--- config.mk ---
export PLATFORM = asap7
export DESIGN_NAME = wb_regbank_ext
export DESIGN_NICKNAME = d
export VERILOG_FILES = /design/src/rtl/wb_regbank_pkg.sv /design/src/rtl/wb_regbank_reg.sv /design/src/rtl/wb_regbank_ext.sv
export SDC_FILE = /design/constraint.sdc
export NUM_CORES = 1
export LEC_CHECK = 0
export BUFFER_PORTS_ARGS = -buffer_cell BUFx2_ASAP7_75t_R
export CELL_PAD_IN_SITES_DETAIL_PLACEMENT = 1
export CELL_PAD_IN_SITES_GLOBAL_PLACEMENT = 1
export CORE_MARGIN = 1.5
export CORE_UTILIZATION = 40
export CORNER = BC
export DETAILED_ROUTE_END_ITERATION = 8
export GPL_TIMING_DRIVEN = 0
export PLACE_DENSITY_LB_ADDON = 0.1
export SLEW_MARGIN = 20
export SYNTH_ARGS = -nofsm -noshare
export SYNTH_HDL_FRONTEND = slang
export SYNTH_HIERARCHICAL = 1
export SYNTH_MINIMUM_KEEP_SIZE = 0
export SYNTH_SLANG_ARGS = --single-unit
--- constraint.sdc ---
# times in ps, capacitances in fF
create_clock -name clk_i -period 220 [get_ports clk_i]
set_input_delay 22 -clock clk_i [delete_from_list [all_inputs] [get_ports clk_i]]
set_output_delay 22 -clock clk_i [all_outputs]
set_load 10 [all_outputs]
--- src/rtl/wb_regbank_pkg.sv ---
// Shared types and helpers for the Wishbone register bank with external slots.
package wb_regbank_pkg;

    typedef enum logic [2:0] {
        ST_IDLE     = 3'd0,
        ST_INT      = 3'd1,
        ST_EXT_REQ  = 3'd2,
        ST_EXT_WAIT = 3'd3,
        ST_RESP     = 3'd4
    } state_e;

    localparam logic RESP_ACK = 1'b0;
    localparam logic RESP_ERR = 1'b1;

    // Ceiling log2, never below 1 so the result can always size a port.
    function automatic int clog2(input int value);
        int res;
        res = 1;
        while ((1 << res) < value) begin
            res = res + 1;
        end
        return res;
    endfunction

endpackage

--- src/rtl/wb_regbank_reg.sv ---
// One internal register: byte-lane writes, one-cycle write strobe, optional read-only mode.
module wb_regbank_reg #(
    parameter int                DATA_W    = 32,
    parameter logic [DATA_W-1:0] RESET_VAL = '0,
    parameter bit                RO        = 1'b0
) (
    input  logic                clk,
    input  logic                rst,
    input  logic                wr_en,
    input  logic [DATA_W/8-1:0] sel,
    input  logic [DATA_W-1:0]   wdata,
    input  logic [DATA_W-1:0]   ro_val,
    output logic [DATA_W-1:0]   q,
    output logic [DATA_W-1:0]   rdata,
    output logic                wstrb
);

    logic [DATA_W-1:0] q_r;
    logic              wstrb_r;

    // Register update; a read-only register never changes and never strobes.
    always_ff @(posedge clk) begin
        if (rst) begin
            q_r     <= RESET_VAL;
            wstrb_r <= 1'b0;
        end else if (wr_en && !RO) begin
            for (int b = 0; b < DATA_W/8; b++) begin
                if (sel[b]) begin
                    q_r[b*8 +: 8] <= wdata[b*8 +: 8];
                end
            end
            wstrb_r <= 1'b1;
        end else begin
            wstrb_r <= 1'b0;
        end
    end

    assign q     = q_r;
    assign rdata = RO ? ro_val : q_r;
    assign wstrb = wstrb_r;

endmodule

--- src/rtl/wb_regbank_ext.sv ---
// Wishbone pipelined register bank: internal RW/RO registers plus external slots
// reached through a request/ack handshake guarded by a timeout.
module wb_regbank_ext
    import wb_regbank_pkg::*;
#(
    parameter int                          DATA_W    = 32,
    parameter int                          NUM_REGS  = 4,
    parameter int                          NUM_EXT   = 2,
    parameter logic [NUM_REGS-1:0]         RO_MASK   = '0,
    parameter logic [NUM_REGS*DATA_W-1:0]  RESET_VAL = '0,
    parameter int                          TIMEOUT   = 16,
    parameter int                          ADDR_W    = clog2(NUM_REGS + NUM_EXT),
    parameter int                          EXT_AW    = clog2(NUM_EXT)
) (
    input  logic                       clk_i,
    input  logic                       rst_i,
    input  logic                       wb_cyc_i,
    input  logic                       wb_stb_i,
    input  logic                       wb_we_i,
    input  logic [ADDR_W-1:0]          wb_adr_i,
    input  logic [DATA_W/8-1:0]        wb_sel_i,
    input  logic [DATA_W-1:0]          wb_dat_i,
    output logic                       wb_ack_o,
    output logic                       wb_err_o,
    output logic                       wb_rty_o,
    output logic                       wb_stall_o,
    output logic [DATA_W-1:0]          wb_dat_o,
    output logic [NUM_REGS*DATA_W-1:0] regs_o,
    input  logic [NUM_REGS*DATA_W-1:0] regs_i,
    output logic [NUM_REGS-1:0]        wstrb_o,
    output logic [EXT_AW-1:0]          ext_addr_o,
    output logic [DATA_W-1:0]          ext_wdata_o,
    output logic [DATA_W/8-1:0]        ext_sel_o,
    output logic                       ext_wr_o,
    output logic                       ext_rd_o,
    input  logic [DATA_W-1:0]          ext_rdata_i,
    input  logic                       ext_ack_i
);

    localparam int SEL_W = DATA_W / 8;
    localparam int CNT_W = clog2(TIMEOUT);
    localparam logic [ADDR_W:0] INT_LIM = (ADDR_W+1)'(NUM_REGS);
    localparam logic [ADDR_W:0] EXT_LIM = (ADDR_W+1)'(NUM_REGS + NUM_EXT);

    state_e              state_r;
    state_e              state_next_s;
    logic [ADDR_W-1:0]   adr_r;
    logic                we_r;
    logic [SEL_W-1:0]    sel_r;
    logic [DATA_W-1:0]   dat_r;
    logic [CNT_W-1:0]    cnt_r;

    logic                resp_go_s;
    logic                resp_type_s;
    logic [DATA_W-1:0]   resp_dat_s;
    logic                ext_go_s;
    logic [EXT_AW-1:0]   ext_idx_s;
    logic [DATA_W-1:0]   int_rdata_s;

    logic [NUM_REGS-1:0] reg_wr_s;
    logic [DATA_W-1:0]   reg_rdata_s [NUM_REGS];

    logic                wb_ack_r;
    logic                wb_err_r;
    logic                wb_stall_r;
    logic [DATA_W-1:0]   wb_dat_r;
    logic [EXT_AW-1:0]   ext_addr_r;
    logic [DATA_W-1:0]   ext_wdata_r;
    logic [SEL_W-1:0]    ext_sel_r;
    logic                ext_wr_r;
    logic                ext_rd_r;

    genvar gi;
    generate
        for (gi = 0; gi < NUM_REGS; gi++) begin : g_reg
            assign reg_wr_s[gi] = (state_r == ST_INT) && we_r && (adr_r == ADDR_W'(gi));

            wb_regbank_reg #(
                .DATA_W    (DATA_W),
                .RESET_VAL (RESET_VAL[gi*DATA_W +: DATA_W]),
                .RO        (RO_MASK[gi])
            ) u_reg (
                .clk    (clk_i),
                .rst    (rst_i),
                .wr_en  (reg_wr_s[gi]),
                .sel    (sel_r),
                .wdata  (dat_r),
                .ro_val (regs_i[gi*DATA_W +: DATA_W]),
                .q      (regs_o[gi*DATA_W +: DATA_W]),
                .rdata  (reg_rdata_s[gi]),
                .wstrb  (wstrb_o[gi])
            );
        end
    endgenerate

    // Internal read mux over the latched word address.
    always_comb begin
        int_rdata_s = '0;
        for (int i = 0; i < NUM_REGS; i++) begin
            int_rdata_s = int_rdata_s | ((adr_r == ADDR_W'(i)) ? reg_rdata_s[i] : '0);
        end
    end

    assign ext_idx_s = EXT_AW'(wb_adr_i - ADDR_W'(NUM_REGS));

    // Next-state and response decode.
    always_comb begin
        state_next_s = state_r;
        resp_go_s    = 1'b0;
        resp_type_s  = RESP_ACK;
        resp_dat_s   = '0;
        ext_go_s     = 1'b0;
        case (state_r)
            ST_IDLE: begin
                if (wb_cyc_i && wb_stb_i) begin
                    if ({1'b0, wb_adr_i} < INT_LIM) begin
                        state_next_s = ST_INT;
                    end else if ({1'b0, wb_adr_i} < EXT_LIM) begin
                        state_next_s = ST_EXT_REQ;
                        ext_go_s     = 1'b1;
                    end else begin
                        state_next_s = ST_RESP;
                        resp_go_s    = 1'b1;
                        resp_type_s  = RESP_ERR;
                    end
                end else begin
                    state_next_s = ST_IDLE;
                end
            end
            ST_INT: begin
                state_next_s = ST_RESP;
                resp_go_s    = 1'b1;
                resp_dat_s   = we_r ? '0 : int_rdata_s;
            end
            ST_EXT_REQ, ST_EXT_WAIT: begin
                if (ext_ack_i) begin
                    state_next_s = ST_RESP;
                    resp_go_s    = 1'b1;
                    resp_dat_s   = we_r ? '0 : ext_rdata_i;
                end else if ((state_r == ST_EXT_WAIT) && (cnt_r == CNT_W'(TIMEOUT - 1))) begin
                    state_next_s = ST_RESP;
                    resp_go_s    = 1'b1;
                    resp_type_s  = RESP_ERR;
                end else begin
                    state_next_s = ST_EXT_WAIT;
                end
            end
            ST_RESP: begin
                state_next_s = ST_IDLE;
            end
            default: begin
                state_next_s = ST_IDLE;
            end
        endcase
    end

    // FSM state register.
    always_ff @(posedge clk_i) begin
        if (rst_i) begin
            state_r <= ST_IDLE;
        end else begin
            state_r <= state_next_s;
        end
    end

    // Request latch, timeout counter and registered bus/external outputs.
    always_ff @(posedge clk_i) begin
        if (rst_i) begin
            adr_r       <= '0;
            we_r        <= 1'b0;
            sel_r       <= '0;
            dat_r       <= '0;
            cnt_r       <= '0;
            wb_ack_r    <= 1'b0;
            wb_err_r    <= 1'b0;
            wb_stall_r  <= 1'b0;
            wb_dat_r    <= '0;
            ext_addr_r  <= '0;
            ext_wdata_r <= '0;
            ext_sel_r   <= '0;
            ext_wr_r    <= 1'b0;
            ext_rd_r    <= 1'b0;
        end else begin
            if ((state_r == ST_IDLE) && wb_cyc_i && wb_stb_i) begin
                adr_r <= wb_adr_i;
                we_r  <= wb_we_i;
                sel_r <= wb_sel_i;
                dat_r <= wb_dat_i;
            end
            if (state_r == ST_EXT_REQ) begin
                cnt_r <= '0;
            end else if (state_r == ST_EXT_WAIT) begin
                cnt_r <= cnt_r + CNT_W'(1);
            end
            wb_ack_r   <= resp_go_s && (resp_type_s == RESP_ACK);
            wb_err_r   <= resp_go_s && (resp_type_s == RESP_ERR);
            wb_stall_r <= (state_next_s != ST_IDLE);
            if (resp_go_s) begin
                wb_dat_r <= resp_dat_s;
            end
            ext_wr_r <= ext_go_s && wb_we_i;
            ext_rd_r <= ext_go_s && !wb_we_i;
            // External request fields stay valid until the response has gone out.
            if (ext_go_s) begin
                ext_addr_r  <= ext_idx_s;
                ext_wdata_r <= wb_dat_i;
                ext_sel_r   <= wb_sel_i;
            end else if (state_r == ST_RESP) begin
                ext_addr_r  <= '0;
                ext_wdata_r <= '0;
                ext_sel_r   <= '0;
            end
        end
    end

    assign wb_ack_o    = wb_ack_r;
    assign wb_err_o    = wb_err_r;
    assign wb_rty_o    = 1'b0;
    assign wb_stall_o  = wb_stall_r;
    assign wb_dat_o    = wb_dat_r;
    assign ext_addr_o  = ext_addr_r;
    assign ext_wdata_o = ext_wdata_r;
    assign ext_sel_o   = ext_sel_r;
    assign ext_wr_o    = ext_wr_r;
    assign ext_rd_o    = ext_rd_r;

endmodule

Word level (Yosys, flattened, before mapping)
Cells that the tools add are included.

Add/sub/neg operators: 2. Bitwise gates (word level): 4. Div/mod/pow operators: 0. Mux-type cells: 36. Reduce and logical (&&, ||, !) cells: 36. Equal/unequal tests: 8. Shift operators: 0. Magnitude comparators: 2. $mul: 0.

Operators by type and width (number): two-way mux 32 bit (9); OR 32 bit (3); one-hot mux 32 bit (2 select lines) (1); AND reduction 2 bit (16); two-way mux 1 bit (16); two-way mux 3 bit (5); logical AND 1 bit (13); == test 3 x 2 -> 1 bit (second input constant) (4); one-hot mux 3 bit (3 select lines) (1); two-way mux 4 bit (2); == test 3 x 1 -> 1 bit (second input constant) (2); zero test 3 bit (2); less-than comparator 3 bit (second input constant) (2); adder 4 x 1 -> 4 bit (second input constant) (1); == test 4 bit (second input constant) (1); OR reduction 2 bit (2); == test 3 bit (second input constant) (1); one-hot mux 1 bit (3 select lines) (1); nonzero test 3 bit (1); one-hot mux 1 bit (2 select lines) (1); nonzero test 2 bit (1); zero test 1 bit (1); inverter 1 bit (1); subtractor 1 bit (second input constant) (1).

Register bits after elaboration: 253. RAM bits: 0. Input port bits: 205. Latch bits: 0. Memories: 0. Memory bits (read-only): 0.

Depth between registers and ports, before layout
Word-level depth: 7. Depth in mapped cells: 8.

By module
The synthesis kept the hierarchy.

By module, submodules not included: wb_regbank_reg (instances 4, cells each 210, seq. area each 9.623 sq um, area each 25.078 sq um); wb_regbank_ext (instances 1, cells each 740, seq. area each 35.284 sq um, area each 90.527 sq um).

Worst setup path before layout
Ideal clock, no wire load.

Kind: reg2reg. Start point: register state_r[0]. End point: register g_reg[3].u_reg.q_r[10]. Required time: 204.9 ps. Data arrival time: 197.7 ps. Path slack: 7.2 ps. Cell stages (with the launch flop): 9. Setup time: 15.1 ps. Clock period less this slack: 212.8 ps. Path through: DFFHQNx1 -> INVx1 -> AND2x2 -> AND3x1 -> AND3x1 -> BUFx6f -> BUFx12f -> AND3x1 -> OA21x2.

Word-level cells in the longest chain between the ends: 4.

RTL lines: start: declaration (RTL line wb_regbank_ext.sv:45) `state_e state_r;`; start signal: assignment (RTL line wb_regbank_ext.sv:162) `state_r <= state_next_s;`; == test 3 x 1 -> 1 bit (RTL line wb_regbank_ext.sv:76) `assign reg_wr_s[gi] = (state_r == ST_INT) && we_r && (adr_r == ADDR_W'(gi));`; logical AND 1 bit (2 in series) (RTL line wb_regbank_ext.sv:76); via reg_wr_s[3] (RTL line wb_regbank_ext.sv:60) `logic [NUM_REGS-1:0] reg_wr_s;`; AND reduction 2 bit (no line); end signal: indexed assignment (RTL line wb_regbank_reg.sv:29) `q_r[b*8 +: 8] <= wdata[b*8 +: 8];`; end: declaration (RTL line wb_regbank_reg.sv:18) `logic [DATA_W-1:0] q_r;`.

The timed path passes the listed nets, and every way through them passes these cells. A chain may end at the register's enable or synchronous reset.

Worst setup path in the final report
Start point: register state_r[0]. End point: register ext_wdata_r[21], in the netlist ext_wdata_o[21].

Word-level cells in the longest chain between the ends: 3.

RTL lines: zero test 3 bit (RTL line wb_regbank_ext.sv:113) `case (state_r)`; two-way mux 1 bit (RTL line wb_regbank_ext.sv:113); two-way mux 32 bit or nonzero test 2 bit (tied branches); end signal: assignment (RTL line wb_regbank_ext.sv:206) `ext_wdata_r <= wb_dat_i;`; end: declaration (RTL line wb_regbank_ext.sv:68) `logic [DATA_W-1:0] ext_wdata_r;`.

Parallel ways exist; a longest one is shown, timed or not.

==> results.cfg <==
[drt]
routedWlPerCell_um = 2.709
detail-route-antenna-nets = 0
first_pass_iters = 4
drc = 0
initialDrtViolationCount = 256
routed_wl_um = 5990
routed_via_density = 6.903
dr_total_vias = 15263

[cells_and_area]
drive_above_1_share_pct = 51.83
antenna_cells = 0
final_nets = 2247
final_core_util_pct = 49.90
syn2layout_area_growth_pct = 23.22

[pwr]
p_int_uw = 2827
switching_share_pct = 26.72
p_leak_uw = 0.1670
power_switching_uw = 1031
p_clk_share_pct = 38.2
ir_drop_v = 0.01002
powerDensity_nw_per_um2 = 16410
pwr-share-comb_pct = 14.8
seqPwrFrac_pct = 47.0

[critical_path]
critPathKind = reg -> reg
crit_required_ps = 274
critPathTopFamily = simple AND/OR/NAND/NOR gates
critPathLaunch = state_r[0]
crit_path_start_kind = flip-flop
reg2reg_to = ext_wdata_o[21]
path_cells = AND4x1, AND2x4, AND3x2, BUFx3, BUFx2, AO32x1
timing.rr.start = state_r[0]
cp_slowest_cell = DFFHQNx2
critPathMaxStageDelay_ps = 49
reg2reg_setup_slack_ps = 2
cp-end-kind = flip-flop
reg2reg_depth = 6
cp_max_fo = 10
cp_num_buf_inv = 2
critical_path_arrival_ps = 272

[sta]
fin_crit_ps = 217.6
post-route-period-util_pct = 98.90
slew_violations = 0
rsz0062_at_grt = false
final.setup_skew_ps = 6.705
setup_viol = 0
worst_pin_slew_ps = 172.5
fin_tns_setup_ps = 0
finalHoldViolations = 0
relSlewSlack_pct = 46.10
max_freq_mhz = 4596

[global_routing]
grt_pass1_vias = 14140
globalRoute.totalOverflow = 0
grt_max_degree = 30
grt_usage_pct = 11.23
grt_pass1_wl_um = 8640

[cts]
h-tree-depth = 1
numCtsBuffers = 16
path_clk_slew_ps = 16
clockBufferDepth = 3
cts.sinks = 253
cts_root_buf = BUFx8
clk_latency_ps = 66
cts_tree = built

[floorplanning]
row_count = 80
start_util_pct = 40.50
core_um2 = 471.2
ios = 412
die_h_um = 24.84
die_area_um2 = 617.1
fp.dieW_um = 24.84

[placement]
portBuffers = 282
hpwlAfterDp_um = 4798
gp_routability_congestion = 0.5898

[synthesis]
yosys_warnings = 36
post_synth_num_cell_types = 27
syn_nets = 1785
synth.most_common_cell = INVx1
avgSynthCellArea_um2 = 0.1208
synth_top_area_share_pct = 38.66
synth_cells = 1580
yosysSeqAreaShare_pct = 38.66
ys_ff_latch = 253
synth_area_leaders = DFFHQNx1 (39%), AOI21x1 (8.1%), BUFx2 (7.8%), OA21x2 (7.1%), AND3x1 (6.3%)
synthFlopType = DFFHQNx1
synth_commonest_cells = INVx1 (260), DFFHQNx1 (253), BUFx2 (205)
synth_top_area_cell = DFFHQNx1
synthesis.area_um2 = 190.8
synthArstFlopShare_pct = 0

[hold_path]
hold_start = rst_i
hold_depth = 4
min_path_type = in -> reg
min_to = cnt_r[2]

[job]
maxCapViolCount = 0

[status]
outcome = completed
## sequential cells by signal, summed over array words and instances, names as in the netlist, 4 cells and up
register / flops
cnt_r: 4
dat_r: 32
ext_sel_o: 4
ext_wdata_o: 32
g.u_reg/q: 128
g.u_reg/wstrb: 4
sel_r: 4
wb_dat_o: 32
## worst register-to-register path: cells and delay by family, from the launching register on
kind                   cells  stage delay, ps
buffers and inverters      2              51
DFF                        1              49
AOI/OAI and AO/OA          1              21
and+or+nand+nor            3              85
## power by group through the flow
stage	combinational [uW]	clock (uW)	sequential, uW
CTS	568	1480	1820
finish	570	1470	1810
global placement	504	0	1870
floorplan	382	0	1870
detailed placement	507	0	1870
global route	595	1530	1810
## layer usage
layer / up-vias / wire (um) / track usage, %
M7: - / 0 / 0
M6: 0 / 0 / 0
M5: 0 / 174 / 1.793
M4: 172 / 508 / 3.928
M3: 736 / 2808 / 22.74
M2: 8264 / 2499 / 26.15
M1: 6091 / - / -
## cell families after synthesis
logic type / after synthesis / share of synthesized area, %
buffers and inverters: 513 / 17.34
AOI/OAI and AO/OA: 508 / 29.51
and+or+nand+nor: 304 / 14.39
DFF: 253 / 38.66
xor gates and xnor gates: 1 / 0.08404
other: 1 / 0.02292
## placed cells by master (no fill, tap or decap), drive strengths merged
| cell | n |
|---|---|
| AND2 | 77 |
| AND3 | 139 |
| AND4 | 2 |
| AO21 | 67 |
| AO22 | 64 |
| AO32 | 36 |
| AOI21 | 132 |
| BUF | 720 |
| DFFHQN | 253 |
| INV | 264 |
| NAND2 | 7 |
| NOR2 | 3 |
| NOR3 | 1 |
| OA21 | 132 |
| OA211 | 77 |
| OR2 | 39 |
| OR3 | 2 |
| OR4 | 33 |
| OR5 | 1 |
| TIELO | 1 |
| XOR2 | 1 |
## timing repair
action | 4_1_cts | 5_1_grt
gates resized for setup | 6 | 12
hold endpoints to repair | 128 | 0
hold buffers | 152 | 0
setup endpoints to repair | 152 | 121
gates cloned | 0 | 4
setup buffers | 4 | 3
pin swaps | 2 | 2
## final cells by class
class / count / area, um2
plain buffers: 252 / 21.68
clock buffers: 23 / 6.269
clock inverters: 4 / 0.3937
fillers: 3392 / 236.1
inverters: 260 / 11.42
multi-input cells: 813 / 84.33
flip-flops and latches: 253 / 73.80
well taps: 160 / 4.666
tie cells: 1 / 0.04374
repair buffers: 445 / 32.54
## metrics by stage
| step | hold WS, ps | cell area [um2] | total power, uW | cells | setup WS [ps] |
|---|---|---|---|---|---|
| 6_report | 1.867 | 235.1 | 3858 | 2211 | 2.415 |
| 5_1_grt | 0.5047 | 235.1 | 3941 | 2211 | 0.4229 |
| 4_1_cts | 0.009957 | 234.2 | 3869 | 2205 | 0.2555 |
| 3_5_place_dp | 34.80 | 216.1 | 2379 | 2022 | -19.15 |
| 3_3_place_gp | 34.74 | 216.1 | 2375 | 2022 | -18.72 |
| 2_1_floorplan | 21.46 | 190.8 | 2252 | 1580 | 7.216 |
## how the worst max path moves through the flow
stage                           endpoint  cells after the start
floorplan           g_reg[3].u_reg/q[10]                      8
global placement    g_reg[2].u_reg/q[27]                      8
detailed placement  g_reg[2].u_reg/q[27]                      8
CTS                 g_reg[1].u_reg/q[24]                      8
global route                wb_dat_o[25]                      6
finish                   ext_wdata_o[21]                      6
Note: power is estimated with default switching activity, not from simulation.
